<file path="src/rtl/keypad_entry_ctrl_pkg.sv">
// -----------------------------------------------------------------------------
// keypad_entry_ctrl_pkg
// Shared parameter header for the keypad entry controller: key code constants,
// the default code length, the entry FSM state encoding and a key classifier.
// -----------------------------------------------------------------------------
package keypad_entry_ctrl_pkg;

  localparam int NUM_DIGITS_DEFAULT = 4;

  localparam logic [3:0] KEY_MAX_DIGIT = 4'h9;
  localparam logic [3:0] KEY_ENTER     = 4'hA;
  localparam logic [3:0] KEY_BACK      = 4'hB;

  typedef enum logic [1:0] {
    ST_IDLE    = 2'd0,
    ST_COLLECT = 2'd1,
    ST_FULL    = 2'd2,
    ST_DONE    = 2'd3
  } entry_state_t;

  // True for the decimal digit keys 0-9.
  function automatic logic is_digit(input logic [3:0] code);
    return (code <= KEY_MAX_DIGIT);
  endfunction

endpackage

</file>
<file path="src/rtl/keypad_entry_ctrl_idle_timer.sv">
// -----------------------------------------------------------------------------
// entry_idle_timer
// Idle counter for the keypad entry controller; only present in builds that
// define ENTRY_TIMEOUT_EN.
//   clk, rst_n : clock, asynchronous active-low reset
//   hold       : restart the idle count this cycle
//   expire     : count has reached TIMEOUT_CYCLES-1 without a hold
// -----------------------------------------------------------------------------
`ifdef ENTRY_TIMEOUT_EN
module entry_idle_timer #(
  parameter int TIMEOUT_CYCLES = 50_000_000
) (
  input  logic clk,
  input  logic rst_n,
  input  logic hold,
  output logic expire
);

  localparam int W = (TIMEOUT_CYCLES > 1) ? $clog2(TIMEOUT_CYCLES) : 1;
  localparam logic [W-1:0] LAST = W'(TIMEOUT_CYCLES - 1);

  logic [W-1:0] cnt_r;

  assign expire = ~hold & (cnt_r == LAST);

  // Idle cycle counter; restarts on hold and after each expiry.
  always_ff @(posedge clk or negedge rst_n) begin
    if (!rst_n) begin
      cnt_r <= '0;
    end else if (hold || expire) begin
      cnt_r <= '0;
    end else begin
      cnt_r <= cnt_r + W'(1);
    end
  end

endmodule
`endif

</file>
<file path="src/rtl/keypad_entry_ctrl.sv">
// -----------------------------------------------------------------------------
// keypad_entry_ctrl
// Collects a NUM_DIGITS BCD code from a debounced keypad, supports backspace,
// compares the submitted entry against a stored code and reports the result.
// Optional build macro: ENTRY_TIMEOUT_EN (auto-clear of a stale entry after
// TIMEOUT_CYCLES idle cycles; without it timeout is tied low).
//   clk, rst_n     : clock, asynchronous active-low reset
//   key_valid/code : keypad key offer (0-9 digit, A enter, B backspace)
//   key_ready      : key is accepted this cycle when key_valid is high
//   clear_entry    : empty the entry buffer (wins over a same-cycle key)
//   accept_digit   : enables key intake
//   load_code      : copy the current entry into the stored code
//   done / match   : full-code submission pulse and comparison result
//   entry_digits   : BCD entry, newest digit in the low nibble
//   digit_count    : number of digits held
//   short_err      : ENTER with an incomplete entry
//   timeout        : entry auto-cleared after idling
// -----------------------------------------------------------------------------
module keypad_entry_ctrl
  import keypad_entry_ctrl_pkg::*;
#(
  parameter int NUM_DIGITS     = NUM_DIGITS_DEFAULT,
  parameter int TIMEOUT_CYCLES = 50_000_000
) (
  input  logic                            clk,
  input  logic                            rst_n,
  input  logic                            key_valid,
  input  logic [3:0]                      key_code,
  output logic                            key_ready,
  input  logic                            clear_entry,
  input  logic                            accept_digit,
  input  logic                            load_code,
  output logic                            done,
  output logic                            match,
  output logic [4*NUM_DIGITS-1:0]         entry_digits,
  output logic [$clog2(NUM_DIGITS+1)-1:0] digit_count,
  output logic                            short_err,
  output logic                            timeout
);

  localparam int CW = $clog2(NUM_DIGITS + 1);
  localparam int EW = 4 * NUM_DIGITS;
  localparam logic [CW-1:0] FULL_CNT = CW'(NUM_DIGITS);

  entry_state_t  state_r, state_nxt;
  logic [EW-1:0] entry_r, entry_nxt;
  logic [EW-1:0] code_r;
  logic [CW-1:0] cnt_r, cnt_nxt;
  logic          match_r;
  logic          short_err_r, short_err_nxt;
  logic          enter_full_s;
  logic          consume_s;
  logic          expire_s;

  // Reset is folded in so no key is offered as accepted while in reset.
  assign key_ready = rst_n & accept_digit & ~done;
  assign consume_s = key_valid & key_ready;

  assign done         = (state_r == ST_DONE);
  assign match        = match_r;
  assign entry_digits = entry_r;
  assign digit_count  = cnt_r;
  assign short_err    = short_err_r;

`ifdef ENTRY_TIMEOUT_EN
  logic hold_s;
  logic timeout_r;

  assign hold_s  = consume_s | clear_entry | (cnt_r == '0) | ~accept_digit;
  assign timeout = timeout_r;

  entry_idle_timer #(
    .TIMEOUT_CYCLES(TIMEOUT_CYCLES)
  ) u_idle_timer (
    .clk   (clk),
    .rst_n (rst_n),
    .hold  (hold_s),
    .expire(expire_s)
  );

  // Timeout pulse accompanies the auto-clear edge.
  always_ff @(posedge clk or negedge rst_n) begin
    if (!rst_n) begin
      timeout_r <= 1'b0;
    end else begin
      timeout_r <= expire_s;
    end
  end
`else
  assign expire_s = 1'b0;
  assign timeout  = 1'b0;
`endif

  // Entry buffer update and next-state decode; clear/expiry outrank any key.
  always_comb begin
    entry_nxt     = entry_r;
    cnt_nxt       = cnt_r;
    short_err_nxt = 1'b0;
    enter_full_s  = 1'b0;
    state_nxt     = ST_IDLE;

    if (clear_entry || expire_s) begin
      entry_nxt = '0;
      cnt_nxt   = '0;
    end else if (consume_s) begin
      if (is_digit(key_code)) begin
        if (cnt_r != FULL_CNT) begin
          entry_nxt      = entry_r << 3'd4;
          entry_nxt[3:0] = key_code;
          cnt_nxt        = cnt_r + CW'(1);
        end else begin
          entry_nxt = entry_r;
        end
      end else if (key_code == KEY_BACK) begin
        if (cnt_r != '0) begin
          entry_nxt = entry_r >> 3'd4;
          cnt_nxt   = cnt_r - CW'(1);
        end else begin
          entry_nxt = entry_r;
        end
      end else if (key_code == KEY_ENTER) begin
        if (cnt_r == FULL_CNT) begin
          enter_full_s = 1'b1;
        end else begin
          short_err_nxt = 1'b1;
        end
      end else begin
        // Unused codes are consumed without effect.
        entry_nxt = entry_r;
      end
    end else begin
      entry_nxt = entry_r;
    end

    // State follows the resulting digit count; DONE lasts exactly one cycle.
    if (enter_full_s) begin
      state_nxt = ST_DONE;
    end else if (cnt_nxt == '0) begin
      state_nxt = ST_IDLE;
    end else if (cnt_nxt == FULL_CNT) begin
      state_nxt = ST_FULL;
    end else begin
      state_nxt = ST_COLLECT;
    end
  end

  // State, entry, stored code and result registers.
  always_ff @(posedge clk or negedge rst_n) begin
    if (!rst_n) begin
      state_r     <= ST_IDLE;
      entry_r     <= '0;
      cnt_r       <= '0;
      code_r      <= '0;
      match_r     <= 1'b0;
      short_err_r <= 1'b0;
    end else begin
      state_r     <= state_nxt;
      entry_r     <= entry_nxt;
      cnt_r       <= cnt_nxt;
      short_err_r <= short_err_nxt;
      // Pre-edge entry is copied, so a simultaneous clear does not lose it.
      if (load_code) begin
        code_r <= entry_r;
      end
      if (enter_full_s) begin
        match_r <= (entry_r == code_r);
      end
    end
  end

endmodule

</file>
<file path="config.mk">
export PLATFORM = asap7
export DESIGN_NAME = keypad_entry_ctrl
export DESIGN_NICKNAME = d
export VERILOG_FILES = /design/src/rtl/keypad_entry_ctrl_pkg.sv /design/src/rtl/keypad_entry_ctrl_idle_timer.sv /design/src/rtl/keypad_entry_ctrl.sv
export SDC_FILE = /design/constraint.sdc
export NUM_CORES = 1
export LEC_CHECK = 0
export ABC_CLOCK_PERIOD_IN_PS = 517
export BUFFER_PORTS_ARGS = -buffer_cell BUFx2_ASAP7_75t_R
export CORE_MARGIN = 3
export CORE_UTILIZATION = 58
export CORNER = WC
export CTS_CLUSTER_DIAMETER = 50
export DETAILED_ROUTE_END_ITERATION = 10
export PLACE_DENSITY = 0.84
export SYNTH_ARGS = -nofsm -noshare
export SYNTH_HDL_FRONTEND = slang
export SYNTH_SLANG_ARGS = --single-unit
export TNS_END_PERCENT = 5
</file>
<file path="constraint.sdc">
# times in ps, capacitances in fF
create_clock -name clk -period 517 [get_ports clk]
set_input_delay 51.7 -clock clk [delete_from_list [all_inputs] [get_ports clk]]
set_output_delay 51.7 -clock clk [all_outputs]
set_load 1 [all_outputs]
</file>
==> results.toml <==
[run_status]
status = "finished, final reports clean"

[grt]
grtUsageTotal_pct = 4.64
grt_pass1_vias = 2101
overflow = 0
grt_pass1_wl_mm = 1.09
grt_max_degree = 40

[critical_path]
critPathKind = "reg -> reg"
crit_slowest_cell = "DFFASRHQNx1"
crit_required_ps = 563
crit_fanout = 14
r2r_cells = 5
crit_path_frequent_cell = "OA211x2"
critical_path.startpoint_type = "register"
critical-path-max-stage-delay_ps = 110
worst_ep_arrival_time_ps = 510
path_cells = "OA211x2 > NAND2x2 > AOI221x1 > OA211x2 > AOI211x1"
setup.worst_path.end_class = "register"

[sta]
skew_ps = 8.30
setup_viol = 0
period_share_pct = 89.6
tightestPinTransition_ps = 217
slew_headroom_pct = 32.2
period_needed_ps = 463
setup_tns_ps = 0
fmax_mhz = 2160
drv_slew = 0
rsz0062_at_grt = "false"
finalHoldViolations = 0

[synthesis]
synth_warnings = 1
synth-adder-area-share_pct = 0
ys_seq_area_share_pct = 43.6
synth_comb_area_leader = "compound AO/OA/AOI/OAI gates"
syn_area_per_cell_um2 = 0.144
syn_area_um2 = 33.9
yosys.cell_types.count = 29
synth_compound_area_share_pct = 24.3
netlist_instances = 235
synth_simple_gate_area_share_pct = 15.4
synth_seq_cells = 39
synthXorXnorAreaFrac_pct = 6.66

[placed_design]
hpwl_um = 536
io_buffers = 32
gp_congestion = 0.538
dp.cells = 349

[finish]
area_growth_pct = 15.8
final_cell_mix = "44 x INVx1, 41 x BUFx2, 39 x DFFASRHQNx1, 39 x TIEHIx1, 31 x NAND2x1"
layout_commonest_cell = "INVx1"
stdcell_count = 357
drive_gt1_share_pct = 31.4
fin_nets = 312
insertedDiodeCount = 0

[pwr]
ir_worst_vdd_v = 0.000880
p_switching_mw = 0.0404
p_comb_share_pct = 20.9
p_sw_share_pct = 33.2
power_density_nw_per_um2 = 3090
pwr-share-clk_pct = 35.6
seqPwrFrac_pct = 43.4
leakagePower_nw = 371
p_int_mw = 0.0808

[clock_network]
clk_latency_ps = 81
hold_buffers = 0
clk_path_buf_depth = 2
cts_sinks = 39
root_buffer = "BUFx2"
htree_levels = 2
cts_made_buffers = 5
clkTransAtPathRegs_ps = 58
post_cts_resized = 0
cts_setup_buffers = 0
tritoncts = "built"

[floorplan]
core_um2 = 55.5
die_w_um = 13.6
start_util_pct = 61.1
dieHeight_um = 13.6
pin_count = 34
fp.dieArea_um2 = 186
rows = 27

[detailed_routing]
ant_nets = 0
routed-via-count = 2325
dr.first_iter.drc_count = 79
post-route-drc-count = 0
finalWirelength_um = 687
dr.pass1.iters = 4
wl_per_cell_um = 1.92
via_per_inst = 6.51

[hold_path]
hold_path_class = "in -> async"

[run]
max-cap-violations = 0
power groups by stage:
stage / Sequential (mW) / Clock, mW / Combinational (mW)
3_5_place_dp: 0.0543 / 0 / 0.0253
5_1_grt: 0.0531 / 0.0458 / 0.0269
3_3_place_gp: 0.0542 / 0 / 0.0250
4_1_cts: 0.0527 / 0.0434 / 0.0254
2_1_floorplan: 0.0535 / 0 / 0.0209
6_report: 0.0528 / 0.0433 / 0.0255
registers in the layout, indices dropped and copies added (netlist names):
| name | cells |
|---|---|
| code_r | 16 |
| state_r | 2 |
| short_err | 1 |
| match | 1 |
| digit_count | 3 |
| entry_digits | 16 |
routing by layer:
metal  wire length [µm]  vias to the layer above  track usage, %
M6                    0                        0               0
M5                   24                        0            1.32
M3                  343                      142            9.27
M2                  228                     1289            9.39
M7                    0                        -               0
M1                    -                      866               -
M4                   91                       28            2.60
cell families (layout without fill, tap and decap cells):
kind of cell / count (synthesis) / in the layout
flip-flops: 39 / 39
XOR/XNOR: 14 / 14
other: 2 / 40
buffers and inverters: 59 / 89
AND/OR/NAND/NOR: 55 / 55
AO/OA/AOI/OAI: 66 / 66
stage by stage:
| stage | power (mW) | util (%) | area [µm²] | worst slack (ps) | hold WS [ps] |
|---|---|---|---|---|---|
| after floorplan | 0.0744 | - | 35.6 | 109 | 23.5 |
| after global placement | 0.0791 | 69.3 | 38.5 | 72.0 | 105 |
| after CTS | 0.122 | 70.8 | 39.3 | 58.6 | 23.5 |
| final | 0.122 | 70.8 | 39.3 | 53.8 | 18.0 |
| after detailed placement | 0.0795 | 69.3 | 38.5 | 60.2 | 106 |
| after global routing | 0.126 | 70.8 | 39.3 | 43.5 | 21.4 |
final timing paths:
| path | start | to | slack (ps) |
|---|---|---|---|
| worst max register to register | state_r[1] | entry_digits[4] | 54 |
| min in group clk | clear_entry | entry_digits[15] | 28 |
| worst min register to register | entry_digits[3] | code_r[3] | 105 |
| worst min-delay path | rst_n | code_r[10] | 18 |
| max in group asynchronous | rst_n | state_r[0] | 439 |
| worst max-delay path | state_r[1] | entry_digits[4] | 54 |
area by class of cell:
type / instances / area [µm²]
fill: 293 / 16.2
multi-input combinational: 135 / 15.7
sequential: 39 / 14.8
timing repair buffer: 37 / 2.71
inverter: 44 / 1.92
tie: 40 / 1.75
tap: 54 / 1.57
clock buffer: 7 / 0.744
clock inverter: 1 / 0.0729
synthesized netlist by cell type:
master | number | area share [%]
OA211x2 | 13 | 4.5
BUFx6f | 3 | 1.3
TIEHIx1 | 1 | 0.13
OA21x2 | 19 | 5.7
XOR2x2 | 13 | 6.1
AO21x1 | 7 | 1.8
BUFx3 | 4 | 1.0
AOI21x1 | 4 | 1.4
OAI21x1 | 2 | 0.69
BUFx4f | 1 | 0.34
NAND2x2 | 1 | 0.43
AND3x1 | 2 | 0.52
OR4x1 | 2 | 0.60
BUFx2 | 7 | 1.5
TIELOx1 | 1 | 0.13
XNOR2x1 | 1 | 0.52
OR5x1 | 4 | 1.4
NAND2x1 | 31 | 8.0
AOI22x1 | 2 | 0.86
AOI211x1 | 13 | 6.7
AOI221x1 | 1 | 0.60
INVx1 | 44 | 5.7
AND5x2 | 1 | 0.86
NOR2x1 | 5 | 1.3
DFFASRHQNx1 | 39 | 44
AND2x2 | 3 | 0.77
AO221x1 | 3 | 1.3
AO22x1 | 2 | 0.77
OR3x1 | 6 | 1.5
critical path: cells and delay by family, from the launching register on:
family	cells	cell delay, ps
AO/OA/AOI/OAI	4	283
flip-flops	1	110
AND/OR/NAND/NOR	1	34
Power figures use the tool's default switching activity.
